===== src/rtl/player_pkg.sv =====
// Shared types and track-length decoding for the beat sequencer and its helpers.
// The top-level width parameters default to the values held here and must stay in step with them.
package player_pkg;

   localparam int DEF_IBEAT_W    = 12;
   localparam int DEF_NUM_TRACKS = 4;
   localparam int DEF_TRK_W      = 2;
   localparam int DEF_LEN_W      = DEF_IBEAT_W + 1;
   localparam int DEF_SLOW_DIV   = 2;

   // Entry [0] sits in the least significant slice.
   localparam logic [DEF_NUM_TRACKS*DEF_LEN_W-1:0] DEF_TRACK_LEN =
      {13'd1024, 13'd2048, 13'd4095, 13'd4095};

   typedef enum logic [1:0] {
      IDLE  = 2'd0,
      RUN   = 2'd1,
      PAUSE = 2'd2,
      DONE  = 2'd3
   } seq_state_e;

   function automatic logic [DEF_LEN_W-1:0] track_len(
      input logic [DEF_NUM_TRACKS*DEF_LEN_W-1:0] lens,
      input logic [DEF_TRK_W-1:0]                trk
   );
      return lens[trk*DEF_LEN_W +: DEF_LEN_W];
   endfunction

endpackage


===== src/rtl/beat_prescaler.sv =====
// Divides qualified beat ticks by SLOW_DIV when slow playback is selected.
// With slow low, every qualified tick is a step and the count is held at zero.
module beat_prescaler #(
   parameter int SLOW_DIV = 2
) (
   input  logic i_clk,
   input  logic i_rst_n,
   input  logic i_clear,
   input  logic i_slow,
   input  logic i_tick,
   output logic o_step_en
);

   localparam int CNT_W = (SLOW_DIV > 2) ? $clog2(SLOW_DIV) : 1;
   localparam logic [CNT_W-1:0] LAST = CNT_W'(SLOW_DIV - 1);

   logic [CNT_W-1:0] r_presc;

   always_ff @(posedge i_clk or negedge i_rst_n) begin
      if (!i_rst_n) begin
         r_presc <= '0;
      end else if (i_clear || !i_slow) begin
         r_presc <= '0;
      end else if (i_tick) begin
         r_presc <= (r_presc == LAST) ? '0 : r_presc + 1'b1;
      end
   end

   assign o_step_en = i_tick & (!i_slow | (r_presc == LAST));

endmodule


===== src/rtl/beat_sequencer.sv =====
// Multi-track beat sequencer: steps ibeat through the selected track on beat ticks,
// with slow division, loop/one-shot end handling, restart and track switching.
module beat_sequencer
   import player_pkg::*;
#(
   parameter int                                     IBEAT_W    = DEF_IBEAT_W,
   parameter int                                     NUM_TRACKS = DEF_NUM_TRACKS,
   parameter int                                     TRK_W      = DEF_TRK_W,
   parameter logic [NUM_TRACKS*(IBEAT_W+1)-1:0]      TRACK_LEN  = DEF_TRACK_LEN,
   parameter int                                     SLOW_DIV   = DEF_SLOW_DIV
) (
   input  logic               i_clk,
   input  logic               i_rst_n,
   input  logic               i_beat_tick,
   input  logic               i_play,
   input  logic               i_mode,
   input  logic               i_slow,
   input  logic               i_loop_en,
   input  logic               i_restart,
   input  logic [TRK_W-1:0]   i_track_sel,
   output logic [IBEAT_W-1:0] o_ibeat,
   output logic [TRK_W-1:0]   o_track,
   output logic               o_beat_strobe,
   output logic               o_done
);

   seq_state_e         r_state;
   seq_state_e         w_nextState;
   logic [IBEAT_W-1:0] r_ibeat;
   logic [IBEAT_W-1:0] w_nextIbeat;
   logic [TRK_W-1:0]   r_track;
   logic               r_strobe;
   logic               r_done;

   logic               w_go;
   logic               w_trkChg;
   logic               w_clear;
   logic               w_runTick;
   logic               w_stepEn;
   logic               w_step;
   logic               w_leaveRun;
   logic [IBEAT_W:0]   w_len;
   logic [IBEAT_W:0]   w_lastBeat;
   logic [IBEAT_W:0]   w_ibeatInc;
   logic               w_atEnd;

   assign w_go       = i_play & i_mode;
   assign w_trkChg   = (i_track_sel != r_track);
   assign w_clear    = i_restart | w_trkChg;
   assign w_runTick  = i_beat_tick & (r_state == RUN);
   assign w_step     = w_stepEn & ~w_clear;
   assign w_leaveRun = (r_state == RUN) && (w_nextState != RUN);

   // Lengths may reach 2**IBEAT_W, so the end test is done one bit wider than ibeat.
   assign w_len      = track_len(TRACK_LEN, r_track);
   assign w_lastBeat = w_len - 1'b1;
   assign w_ibeatInc = {1'b0, r_ibeat} + 1'b1;
   assign w_atEnd    = !(w_ibeatInc < w_len);

   beat_prescaler #(
      .SLOW_DIV (SLOW_DIV)
   ) u_prescaler (
      .i_clk     (i_clk),
      .i_rst_n   (i_rst_n),
      .i_clear   (w_clear | w_leaveRun),
      .i_slow    (i_slow),
      .i_tick    (w_runTick),
      .o_step_en (w_stepEn)
   );

   // Restart and track change override stepping; the step of that cycle is dropped.
   always_comb begin
      w_nextState = r_state;
      w_nextIbeat = r_ibeat;
      if (w_clear) begin
         w_nextState = w_go ? RUN : IDLE;
         w_nextIbeat = '0;
      end else begin
         case (r_state)
            IDLE:    if (w_go) w_nextState = RUN;
            RUN: begin
               if (w_step && w_atEnd && !i_loop_en) w_nextState = DONE;
               else if (!w_go)                      w_nextState = PAUSE;
            end
            PAUSE:   if (w_go) w_nextState = RUN;
            DONE:    w_nextState = DONE;
            default: w_nextState = IDLE;
         endcase
         if (w_step) begin
            if (!w_atEnd)       w_nextIbeat = w_ibeatInc[IBEAT_W-1:0];
            else if (i_loop_en) w_nextIbeat = '0;
            else                w_nextIbeat = w_lastBeat[IBEAT_W-1:0];
         end
      end
   end

   always_ff @(posedge i_clk or negedge i_rst_n) begin
      if (!i_rst_n) begin
         r_state  <= IDLE;
         r_ibeat  <= '0;
         r_track  <= '0;
         r_strobe <= 1'b0;
         r_done   <= 1'b0;
      end else begin
         r_state  <= w_nextState;
         r_ibeat  <= w_nextIbeat;
         r_strobe <= w_step;
         r_done   <= (w_nextState == DONE);
         if (w_trkChg) r_track <= i_track_sel;
      end
   end

   assign o_ibeat       = r_ibeat;
   assign o_track       = r_track;
   assign o_beat_strobe = r_strobe;
   assign o_done        = r_done;

endmodule


===== config.mk =====
export PLATFORM = ihp-sg13g2
export DESIGN_NAME = beat_sequencer
export DESIGN_NICKNAME = d
export VERILOG_FILES = /design/src/rtl/player_pkg.sv /design/src/rtl/beat_prescaler.sv /design/src/rtl/beat_sequencer.sv
export SDC_FILE = /design/constraint.sdc
export NUM_CORES = 1
export LEC_CHECK = 0
export BUFFER_PORTS_ARGS = -buffer_cell sg13g2_buf_2
export CORE_AREA = 25 25 88 91
export CTS_BUF_LIST = sg13g2_buf_2
export DETAILED_ROUTE_END_ITERATION = 10
export DIE_AREA = 0 0 113 116
export PLACE_DENSITY = 0.92
export RECOVER_POWER = 100
export SLEW_MARGIN = 10
export SYNTH_ARGS = -nofsm -noshare
export SYNTH_HDL_FRONTEND = slang
export SYNTH_SLANG_ARGS = --single-unit

===== constraint.sdc =====
create_clock -name i_clk -period 1.35 [get_ports i_clk]
set_input_delay 0.135 -clock i_clk [delete_from_list [all_inputs] [get_ports i_clk]]
set_output_delay 0.135 -clock i_clk [all_outputs]
set_load 0.05 [all_outputs]

==> reports/summary.txt, run 1 <==
========================================================================================================
Net count after synthesis                                                                            152
Seq pwr share                                                                                      0.723
Number of global-route vias before repair                                                           1269
Fill cells                                                                                           218
Required @ worst endpoint                                                                        1.42 ns
Synthesis-to-finish area growth                                                                    25.0%
Die boundary width                                                                                113 um
HPWL reported at the end of detailed placement                                                   3940 um
Overall Global Routing Usage                                                                      0.0557
Number of well taps                                                                                    0
Detailed Routing Iterations Pass 1                                                                     4
Number of diodes added for antenna fixing                                                              0
Unique cell type count in the Yosys netlist                                                           30
Transition time at the pin with the least slew margin                                           0.243 ns
R2r setup slk                                                                                    0.07 ns
Sort of element at the end of the critical path                                                flip-flop
Number of cells produced by synthesis                                                                142
Post-CTS clock slew at the launch and capture registers of the worst setup and hold paths        0.07 ns
Number of register bits inferred by synthesis                                                         19
Final Cycle Share                                                                                  0.950
Clock Skews                                                                                    0.0158 ns
Clock sink count                                                                                      19
Global route overflow                                                                                  0
Yosys synthesis warning count                                                                          1
Worst Path Max Fanout                                                                                  8
Max Fclk                                                                                         780 MHz
Result of the run                                                                           complete, no violations
Boundary pin count                                                                                    26
Final TNS setup                                                                                     0 ns
DIE AREA                                                                                      13100 um^2
Commonest non-fill, non-tap cells in the layout                                             50 x sg13g2_buf_1, 20 x sg13g2_nand4_1, 18 x sg13g2_nand2_1
Initial antenna violation count                                                                        0
Proportion of total power due to net switching                                                     0.172
Register cell area after layout                                                                 942 um^2
Clock period minus worst slack                                                                   1.28 ns
Number of pins with negative max-slew slack in the final report                                        0
Clock latency at the later pin of the worst-skew pair                                            0.20 ns
Combined area of the multi-input logic cells                                                   1130 um^2
Clock buffer count from CTS                                                                            5
CORE AREA                                                                                      4010 um^2
Portion of the post-synthesis area used by sequential elements                                     0.432
Largest buffer count on any clock path                                                                 2
Leakage Power                                                                                    92.3 nW
First-pass GRT wire length                                                                       8140 um
DRT antenna net count                                                                                  0
Ratio of cells with drive above 1 in the final layout                                              0.170
Die Ht                                                                                            116 um
Root buffer cell                                                                            sg13g2_buf_2
Reported net switching power                                                                    0.182 mW
Mapped Avg Cell Area                                                                           15.2 um^2
CP arrival                                                                                       1.35 ns
Cell area after synthesis                                                                      2160 um^2
Port Buf Inserts                                                                                      25
Row count                                                                                             17
Final nets                                                                                           216
Violation count after the first detailed-route iteration                                             140
Mean number of vias per cell                                                                        6.62
Slew margin rel.                                                                                   0.903
Max_cap viols                                                                                          0
H-tree depth                                                                                           2
Highest ir drop seen on vdd                                                                      5270 uV
Final setup violation count                                                                            0
Type of the worst setup path                                                                  reg -> reg
Share of total power in the clock network                                                          0.219
Total wire length                                                                                5280 um
Worst hold path type                                                                           in -> reg
Power density of the placed cells                                                            392 nW/um^2
RD Place Congestion                                                                                0.516
Total power after layout                                                                         1.06 mW
Endpoints failing hold                                                                                 0
Launching element type of the critical path                                                    flip-flop
Number of remaining DRC errors                                                                         0
Share of total power in combinational logic                                                        0.058
Internal Power                                                                                  0.873 mW
TritonCTS clock tree                                                                                done
Most frequent standard cell in the layout excluding fill and tap cells                      sg13g2_buf_1
Routed length per placed instance                                                                25.6 um
Via total after detailed routing                                                                    1363
Max-fanout violation count                                                                             0
Maximum number of pins on one net before global-route repair                                           9
Initial standard-cell utilization of the core                                                      0.538
========================================================================================================
==> power groups by stage <==
stage / Combinational [mW] / Sequential (mW) / Clock [mW]
5_1_grt: 0.0666 / 0.762 / 0.260
3_3_place_gp: 0.0558 / 0.777 / 0
3_5_place_dp: 0.0583 / 0.777 / 0
2_1_floorplan: 0.0240 / 0.783 / 0
6_report: 0.0609 / 0.763 / 0.231
4_1_cts: 0.0587 / 0.762 / 0.233
==> path summary, 6_finish.rpt <==
path,start,endpoint,cells after the start
worst max-delay path,o_track[0]$_DFFE_PN0P_,o_ibeat[5]$_DFFE_PN0P_,8
worst min-delay path,i_track_sel[0],o_track[0]$_DFFE_PN0P_,1
worst max register to register,o_track[0]$_DFFE_PN0P_,o_ibeat[5]$_DFFE_PN0P_,8
worst min register to register,r_state[0]$_DFF_PN0_,r_state[1]$_DFF_PN0_,2
max in group asynchronous,i_rst_n,r_state[0]$_DFF_PN0_,2
min in group asynchronous,i_rst_n,o_ibeat[10]$_DFFE_PN0P_,1
==> layout make-up <==
class,count,area share
sequential,19,0.349
clock buffer,6,0.0202
inverter,7,0.0148
multi-input combinational,108,0.420
timing repair buffer,65,0.194
clock inverter,1,0.00202
==> synth_stat cells <==
cell	n	share of area
sg13g2_nand4_1	20	0.10
sg13g2_dfrbpq_1	19	0.43
sg13g2_nand2_1	18	0.061
sg13g2_nand3_1	9	0.038
sg13g2_nor3_1	8	0.034
sg13g2_a21oi_1	7	0.029
sg13g2_inv_1	6	0.015
sg13g2_nor2_1	6	0.020
sg13g2_or4_1	5	0.034
sg13g2_nand2b_1	4	0.017
sg13g2_nor4_1	4	0.020
sg13g2_o21ai_1	4	0.017
sg13g2_and4_1	3	0.020
sg13g2_buf_1	3	0.010
sg13g2_nand3b_1	3	0.018
sg13g2_nor2b_1	3	0.013
sg13g2_xnor2_1	3	0.020
sg13g2_and2_1	2	0.0084
sg13g2_buf_2	2	0.0084
sg13g2_buf_4	2	0.013
sg13g2_or2_1	2	0.0084
sg13g2_a221oi_1	1	0.0067
sg13g2_a22oi_1	1	0.0050
sg13g2_buf_8	1	0.011
sg13g2_inv_2	1	0.0034
sg13g2_mux2_1	1	0.0084
sg13g2_nand2b_2	1	0.0067
sg13g2_nor2b_2	1	0.0059
sg13g2_nor4_2	1	0.010
sg13g2_or3_1	1	0.0059
==> per-stage QoR <==
step	cells	hold WS, ns	area [um^2]	setup slack, ns	util
floorplan	142	0.218	2160	0.00130	-
global placement	184	0.237	2480	0.0210	0.619
detailed placement	184	0.241	2480	-0.0794	0.619
CTS	197	0.0186	2620	0.0357	0.653
global route	206	0.00214	2690	-0.0335	0.672
finish	206	0.0239	2690	0.0672	0.672
==> state kept, by name (all words and copies together), names as in the netlist <==
signal / cells
o_beat_strobe: 1
u_prescaler.r_presc: 1
o_track: 2
o_done: 1
o_ibeat: 12
r_state: 2
==> layer usage <==
metal | global-route usage | vias up | wire length, um
Metal1 | - | 667 | -
Metal2 | 0.141 | 627 | 2670
Metal3 | 0.0823 | 69 | 2270
Metal4 | 0.00598 | 0 | 339
Metal5 | 0 | - | 0
==> critical path: stages, from the launching register on <==
cell             delay [ns]
sg13g2_dfrbpq_1        0.22
sg13g2_buf_2           0.11
sg13g2_xnor2_1         0.10
sg13g2_nand3b_1        0.14
sg13g2_nand2b_2        0.15
sg13g2_inv_2           0.07
sg13g2_nand3_1         0.13
sg13g2_buf_2           0.16
sg13g2_nand4_1         0.06
==> timing repair <==
| item | in CTS | in global routing |
|---|---|---|
| setup endpoints to repair | 12 | 11 |
| setup buffers | 6 | 8 |
| gates resized for setup | 3 | 8 |
| pin swaps | 3 | 4 |
| hold buffers | 0 | 1 |
| hold endpoints to repair | 0 | 1 |
==> logic make-up after synthesis <==
logic type | share of synthesized area
muxes | 0.00842
AOI/OAI and AO/OA | 0.0581
and+or+nand+nor | 0.420
xor gates and xnor gates | 0.0202
buffers and inverters | 0.0614
DFF | 0.432
Power figures use the tool's default switching activity.
==> run 2, diff against run 1 <==
Settings changed: MAX_ROUTING_LAYER from default to Metal4.
==> run 2 against run 1 <==
  * Setup slack gained 0.0083 ns
  * Routed wire length shrank 3.2%
  * Register-to-register slack about the same
  * Critical path depth unchanged
  * Combinational power is essentially flat
  * Sequential power about the same
  * Worst hold slack better by 0.0060 ns
  * Maximum frequency is 0.65% higher
  * Flip-flop and latch count unchanged
  * Sequential share of layout area rose by 0.50 points
  * Highest routed layer unchanged
==> reports/summary.txt, run 2 (synthesized netlist as in run 1, its figures left out) <==
========================================================================================================
Result of the run                                                                           complete, no violations   unchanged
Cell class contributing the biggest share of worst-path delay                               simple AND/OR/NAND/NOR gates   unchanged
H-tree depth                                                                                           2   unchanged
Boundary pin count                                                                                    26   unchanged
Pre-CTS worst setup slack                                                                     -0.0794 ns   unchanged
CORE AREA                                                                                      4010 um^2   unchanged
Transition time at the pin with the least slew margin                                           0.242 ns   was 0.243 ns
Count of buffer and inverter cells on the critical path                                                3   unchanged
Post-CTS clock slew at the launch and capture registers of the worst setup and hold paths        0.07 ns   about the same
DRT antenna net count                                                                                  0   unchanged
Number of well taps                                                                                    0   unchanged
Initial standard-cell utilization of the core                                                      0.538   unchanged
Number of global-route vias before repair                                                           1270   was 1269
Detailed Routing Iterations Pass 1                                                                     4   unchanged
Number of remaining DRC errors                                                                         0   unchanged
Type of the worst setup path                                                                  reg -> reg   unchanged
Number of flip-flops in the largest register                                                          12   unchanged
Slew margin rel.                                                                                   0.903   about the same
Violation count after the first detailed-route iteration                                             150   was 140
Worst Path Max Fanout                                                                                  8   unchanged
Overall Global Routing Usage                                                                      0.0770   was 0.0557
Max_cap viols                                                                                          0   unchanged
Clock sink count                                                                                      19   unchanged
Placed instance count                                                                                184   unchanged
Synthesis-to-finish area growth                                                                    23.2%   was 25.0%
Share of total power in combinational logic                                                        0.058   about the same
Ratio of cells with drive above 1 in the final layout                                              0.173   was 0.170
Highest ir drop seen on vdd                                                                      5020 uV   was 5270 uV
Power density of the placed cells                                                            395 nW/um^2   was 392 nW/um^2
Max Fclk                                                                                         785 MHz   was 780 MHz
Clock buffer count from CTS                                                                            5   unchanged
Die Ht                                                                                            116 um   unchanged
Clock period minus worst slack                                                                   1.27 ns   was 1.28 ns
Largest buffer count on any clock path                                                                 2   unchanged
Total wire length                                                                                5110 um   was 5280 um
Via total after detailed routing                                                                    1319   was 1363
Final std cells w/o fill                                                                             202   was 206
Worst hold path type                                                                           in -> reg   unchanged
Final nets                                                                                           212   was 216
Critical Path Slowest Stage Cell                                                            sg13g2_dfrbpq_1   unchanged
Longest individual stage delay on the worst path                                                 0.22 ns   about the same
Root buffer cell                                                                            sg13g2_buf_2   unchanged
Final setup violation count                                                                            0   unchanged
Fill cells                                                                                           206   was 218
Global route overflow                                                                                  0   unchanged
Endpoints failing hold                                                                                 0   unchanged
Max-fanout violation count                                                                             0   unchanged
Seq pwr share                                                                                      0.728   was 0.723
Row count                                                                                             17   unchanged
Reported net switching power                                                                    0.175 mW   was 0.182 mW
Most prevalent standard cell on the critical path                                           sg13g2_buf_2   unchanged
Final Cycle Share                                                                                  0.944   was 0.950
Routed length per placed instance                                                                25.3 um   was 25.6 um
Die boundary width                                                                                113 um   unchanged
Sort of element at the end of the critical path                                                flip-flop   unchanged
Clock latency at the later pin of the worst-skew pair                                            0.20 ns   about the same
Cell-by-cell listing of the critical path                                                   buf_2 -> xnor2_1 -> nand3b_1 -> nand2b_2 -> inv_2 -> nand3_1 -> buf_2 -> nand4_1   unchanged
Leakage Power                                                                                    97.4 nW   was 92.3 nW
Clock Skews                                                                                    0.0115 ns   was 0.0158 ns
Share of total power in the clock network                                                          0.214   was 0.219
Launching element type of the critical path                                                    flip-flop   unchanged
Commonest non-fill, non-tap cells in the layout                                             45 x sg13g2_buf_1, 20 x sg13g2_nand4_1, 18 x sg13g2_nand2_1, 18 x sg13g2_buf_2, 13 x sg13g2_dfrbpq_1   was 50 x sg13g2_buf_1, 20 x sg13g2_nand4_1, 18 x sg13g2_nand2_1
Maximum number of pins on one net before global-route repair                                           9   unchanged
Mean number of vias per cell                                                                        6.53   was 6.62
Finished Cell Area                                                                             2660 um^2   was 2690 um^2
First-pass GRT wire length                                                                       8170 um   was 8140 um
Port Buf Inserts                                                                                      25   unchanged
Fin worst setup slack                                                                          0.0756 ns   was 0.0672 ns
Required @ worst endpoint                                                                        1.42 ns   about the same
Number of diodes added for antenna fixing                                                              0   unchanged
Most frequent standard cell in the layout excluding fill and tap cells                      sg13g2_buf_1   unchanged
TritonCTS clock tree                                                                                done   unchanged
Initial antenna violation count                                                                        0   unchanged
RSZ-0062 raised after global routing                                                                true
Number of pins with negative max-slew slack in the final report                                        0   unchanged
CP arrival                                                                                       1.34 ns   was 1.35 ns
Proportion of total power due to net switching                                                     0.167   was 0.172
DIE AREA                                                                                      13100 um^2   unchanged
HPWL reported at the end of detailed placement                                                   3940 um   unchanged
RD Place Congestion                                                                                0.638   was 0.516
Cell Area, Placed                                                                              2480 um^2   unchanged
Internal Power                                                                                  0.874 mW   was 0.873 mW
========================================================================================================
-- run 2: changes by cell type in the layout (fill, tap and decap cells not counted) --
cell,before,now
sg13g2_buf_1,50,45
sg13g2_buf_2,17,18
sg13g2_nor4_1,2,3
sg13g2_nor4_2,3,2
-- run 2: area by class of cell --
class,count,area (um^2),share of cell area
Timing Repair Buffer,61,495,0.186
Multi-Input combinational cell,108,1120,0.421
Clock inverter,1,5.44,0.00205
Clock buffer,6,54.4,0.0205
Inverter,7,39.9,0.0150
Sequential cell,19,942,0.355
-- run 2: timing repair --
item / in CTS / in global routing
hold endpoints to repair: 0 / 1
hold buffers: 0 / 1
resized for setup: 3 / 7
pin swaps: 3 / 3
setup buffers: 6 / 4
endpoints found under the setup margin: 12 / 11
-- run 2: layer usage --
| metal | GRT usage | part of all wire | vias to the layer above | routed length, um |
|---|---|---|---|---|
| Metal5 | - | 0 | - | 0 |
| Metal4 | 0.00563 | 0.064 | 0 | 328 |
| Metal3 | 0.0815 | 0.44 | 66 | 2240 |
| Metal2 | 0.143 | 0.50 | 595 | 2540 |
| Metal1 | - | - | 658 | - |
-- run 2: worst paths after layout --
check	from	end	slack, ns	cells after the start
min reg2reg	r_state[0]$_DFF_PN0_	r_state[1]$_DFF_PN0_	0.32	2
min	i_track_sel[0]	o_track[0]$_DFFE_PN0P_	0.03	1
max	o_track[0]$_DFFE_PN0P_	o_ibeat[5]$_DFFE_PN0P_	0.08	8
max reg2reg	o_track[0]$_DFFE_PN0P_	o_ibeat[5]$_DFFE_PN0P_	0.08	8
max in group asynchronous	i_rst_n	o_ibeat[7]$_DFFE_PN0P_	0.84	2
min in group asynchronous	i_rst_n	o_ibeat[10]$_DFFE_PN0P_	0.20	1
-- run 2: power groups by stage --
| stage | clock network (mW) | registers [mW] | logic [mW] |
|---|---|---|---|
| after floorplan | 0 | 0.783 | 0.0240 |
| after global placement | 0 | 0.777 | 0.0558 |
| after detailed placement | 0 | 0.777 | 0.0583 |
| after CTS | 0.233 | 0.762 | 0.0587 |
| after global routing | 0.260 | 0.762 | 0.0669 |
| final | 0.224 | 0.764 | 0.0612 |
-- run 2: stage by stage --
step / utilization / setup TNS (ns) / hold WS [ns] / total power [mW]
3_3_place_gp: 0.619 / 0 / 0.237 / 0.832
6_report: 0.662 / 0 / 0.0299 / 1.05
2_1_floorplan: - / 0 / 0.218 / 0.807
5_1_grt: 0.662 / -0.164 / 0.00214 / 1.09
3_5_place_dp: 0.619 / -0.584 / 0.241 / 0.835
4_1_cts: 0.653 / 0 / 0.0186 / 1.05
==> run 3, diff against run 2 <==
Clock period 1.35 ns to 1.2 ns, I/O delays scaled along.
==> run 3 against run 2 <==
  * The flow now finishes with violations (setup timing)
  * Global-route usage down 0.22 points
  * Register-to-register slack got worse by 0.097 ns
  * Die area stayed put
==> reports/summary.txt, run 3 (synthesized netlist as in run 1, its figures left out) <==
========================================================================================================
Launching element type of the critical path                                                    flip-flop   unchanged
Clock period minus worst slack                                                                   1.22 ns   was 1.27 ns
Final setup violation count                                                                            3   was 0
Number of well taps                                                                                    0   unchanged
RD Place Congestion                                                                                0.630   was 0.638
Most frequent standard cell in the layout excluding fill and tap cells                      sg13g2_buf_1   unchanged
Power density of the placed cells                                                            427 nW/um^2   was 395 nW/um^2
Clock buffer count from CTS                                                                            5   unchanged
Clock latency at the later pin of the worst-skew pair                                            0.20 ns   about the same
Commonest non-fill, non-tap cells in the layout                                             51 x sg13g2_buf_1, 26 x sg13g2_buf_2, 20 x sg13g2_nand4_1   was 45 x sg13g2_buf_1, 20 x sg13g2_nand4_1, 18 x sg13g2_nand2_1, 18 x sg13g2_buf_2, 13 x sg13g2_dfrbpq_1
Number of diodes added for antenna fixing                                                              0   unchanged
Slew margin rel.                                                                                   0.907   was 0.903
Via total after detailed routing                                                                    1410   was 1319
TritonCTS clock tree                                                                                done   unchanged
Worst Hold Depth                                                                                       3   was 1
Startpoint of the lowest-slack register-to-register path                                    o_ibeat[10]$_DFFE_PN0P_   was o_track[0]$_DFFE_PN0P_
Critical Path Slowest Stage Cell                                                            sg13g2_dfrbpq_2   was sg13g2_dfrbpq_1
Clock Skews                                                                                   0.00858 ns   was 0.0115 ns
Row count                                                                                             17   unchanged
Initial antenna violation count                                                                        0   unchanged
HPWL reported at the end of detailed placement                                                   3900 um   was 3940 um
Boundary pin count                                                                                    26   unchanged
Final Cycle Share                                                                                   1.02   was 0.944
DRT antenna net count                                                                                  0   unchanged
Worst hold slack across all endpoints                                                          0.0697 ns   was 0.0299 ns
Final nets                                                                                           225   was 212
Reported net switching power                                                                    0.193 mW   was 0.175 mW
Placed instance count                                                                                189   was 184
Share of total power in the clock network                                                          0.220   was 0.214
Failing checks                                                                              setup timing
Result of the run                                                                           complete, but fails checks   was complete, no violations
Total wire length                                                                                5320 um   was 5110 um
Metal4 wirelength from detailed routing                                                           395 um   was 328 um
Post-CTS clock slew at the launch and capture registers of the worst setup and hold paths        0.06 ns   was 0.07 ns
Final std cells w/o fill                                                                             216   was 202
Number of flip-flops in the largest register                                                          12   unchanged
Max_cap viols                                                                                          0   unchanged
DIE AREA                                                                                      13100 um^2   unchanged
R2r setup slk                                                                                   -0.02 ns   was 0.08 ns
Number of remaining DRC errors                                                                         0   unchanged
Number of pins with negative max-slew slack in the final report                                        0   unchanged
CORE AREA                                                                                      4010 um^2   unchanged
Fin worst setup slack                                                                         -0.0213 ns   was 0.0756 ns
Worst Reg-to-Reg Cells                                                                                 8   unchanged
Transition time at the pin with the least slew margin                                           0.234 ns   was 0.242 ns
Highest ir drop seen on vdd                                                                      2450 uV   was 5020 uV
CP arrival                                                                                       1.28 ns   was 1.34 ns
Type of the worst setup path                                                                  reg -> reg   unchanged
Proportion of total power due to net switching                                                     0.161   was 0.167
Internal Power                                                                                   1.00 mW   was 0.874 mW
Largest buffer count on any clock path                                                                 2   unchanged
Worst Path Max Fanout                                                                                  6   was 8
DR WL Metal3                                                                                     2270 um   was 2240 um
Sort of element at the end of the critical path                                                flip-flop   unchanged
Share of total power in combinational logic                                                        0.060   was 0.058
H-tree depth                                                                                           2   unchanged
RSZ-0062 raised after global routing                                                                true   unchanged
Hold Path End                                                                               u_prescaler.r_presc$_DFFE_PN0P_   was o_track[0]$_DFFE_PN0P_
Max-fanout violation count                                                                             0   unchanged
Violation count after the first detailed-route iteration                                             165   was 150
Initial standard-cell utilization of the core                                                      0.538   unchanged
Port Buf Inserts                                                                                      25   unchanged
Maximum number of pins on one net before global-route repair                                           9   unchanged
Endpoints failing hold                                                                                 0   unchanged
Mean number of vias per cell                                                                        6.53   about the same
Total power after layout                                                                         1.20 mW   was 1.05 mW
Ratio of cells with drive above 1 in the final layout                                              0.231   was 0.173
Number of global-route vias before repair                                                           1315   was 1270
Global route overflow                                                                                  0   unchanged
Clock sink count                                                                                      19   unchanged
Root buffer cell                                                                            sg13g2_buf_2   unchanged
Metal2 layer wirelength in the final routing                                                     2650 um   was 2540 um
Detailed Routing Iterations Pass 1                                                                     4   unchanged
Max Fclk                                                                                         819 MHz   was 785 MHz
Reg2Reg Capture Point                                                                       o_ibeat[5]$_DFFE_PN0P_   unchanged
Die boundary width                                                                                113 um   unchanged
Worst hold path type                                                                           in -> reg   unchanged
Longest individual stage delay on the worst path                                                 0.21 ns   was 0.22 ns
Seq pwr share                                                                                      0.720   was 0.728
Routed length per placed instance                                                                24.6 um   was 25.3 um
Die Ht                                                                                            116 um   unchanged
Cell-by-cell listing of the critical path                                                   buf_1 -> nand2_1 -> nor4_2 -> buf_1 -> nor3_2 -> buf_2 -> nand4_1 -> nand4_1   was buf_2 -> xnor2_1 -> nand3b_1 -> nand2b_2 -> inv_2 -> nand3_1 -> buf_2 -> nand4_1
Required @ worst endpoint                                                                        1.26 ns   was 1.42 ns
Synthesis-to-finish area growth                                                                    30.0%   was 23.2%
Hold wc startpoint                                                                                i_slow   was i_track_sel[0]
Overall Global Routing Usage                                                                      0.0748   was 0.0770
First-pass GRT wire length                                                                       7980 um   was 8170 um
Leakage Power                                                                                    91.2 nW   was 97.4 nW
Post-layout util                                                                                   0.699   was 0.662
========================================================================================================
-- run 3: layout make-up --
cell class / instances / area (um^2)
Clock buffer: 7 / 63.5
Fill cell: 196 / 1210
Sequential cell: 19 / 951
Multi-Input combinational cell: 108 / 1140
Timing Repair Buffer: 74 / 604
Clock inverter: 1 / 5.44
Inverter: 7 / 39.9
-- run 3: power groups by stage --
stage          Clock (mW)  Combinational (mW)  Sequential [mW]
2_1_floorplan           0              0.0272            0.883
3_3_place_gp            0              0.0618            0.877
3_5_place_dp            0              0.0637            0.878
4_1_cts             0.269              0.0642            0.862
5_1_grt             0.301              0.0777            0.860
6_report            0.263              0.0716            0.862
-- run 3: metrics by stage --
stage	cell area, um^2	setup TNS, ns	setup WS [ns]
4_1_cts	2640	-0.000715	-0.000715
6_report	2800	-0.0322	-0.0213
3_5_place_dp	2550	-0.275	-0.0425
3_3_place_gp	2550	0	0.0193
2_1_floorplan	2190	-0.336	-0.0527
5_1_grt	2800	-0.832	-0.0779
-- run 3: worst max-delay path by stage --
stage | start | cells past startpoint | endpoint | slack [ns]
after floorplan | o_ibeat[3]$_DFFE_PN0P_ | 6 | o_ibeat[11]$_DFFE_PN0P_ | -0.05
after global placement | o_ibeat[8]$_DFFE_PN0P_ | 7 | o_ibeat[9]$_DFFE_PN0P_ | 0.02
after detailed placement | o_ibeat[8]$_DFFE_PN0P_ | 7 | o_ibeat[6]$_DFFE_PN0P_ | -0.04
after CTS | o_ibeat[10]$_DFFE_PN0P_ | 7 | o_ibeat[5]$_DFFE_PN0P_ | -0.0007
after global routing | o_ibeat[10]$_DFFE_PN0P_ | 8 | o_ibeat[3]$_DFFE_PN0P_ | -0.08
final | o_ibeat[10]$_DFFE_PN0P_ | 8 | o_ibeat[5]$_DFFE_PN0P_ | -0.02
-- run 3: layer usage --
layer   track usage  share of wire
Metal2        0.137           0.50
Metal3       0.0831           0.43
Metal4      0.00176          0.074
Metal5            -              0
-- run 3: critical path: cells and delay by family, from the launching register on --
| kind | cells | cell delay, ns |
|---|---|---|
| flops | 1 | 0.21 |
| simple gates | 5 | 0.54 |
| buf+inv | 3 | 0.33 |
-- run 3: timing repair --
action | 4_1_cts | 5_1_grt
resized for setup | 2 | 13
setup buffers | 1 | 16
setup endpoints to repair | 11 | 15
pin swaps | 0 | 7
hold buffers | 0 | 2
hold endpoints to repair | 0 | 2
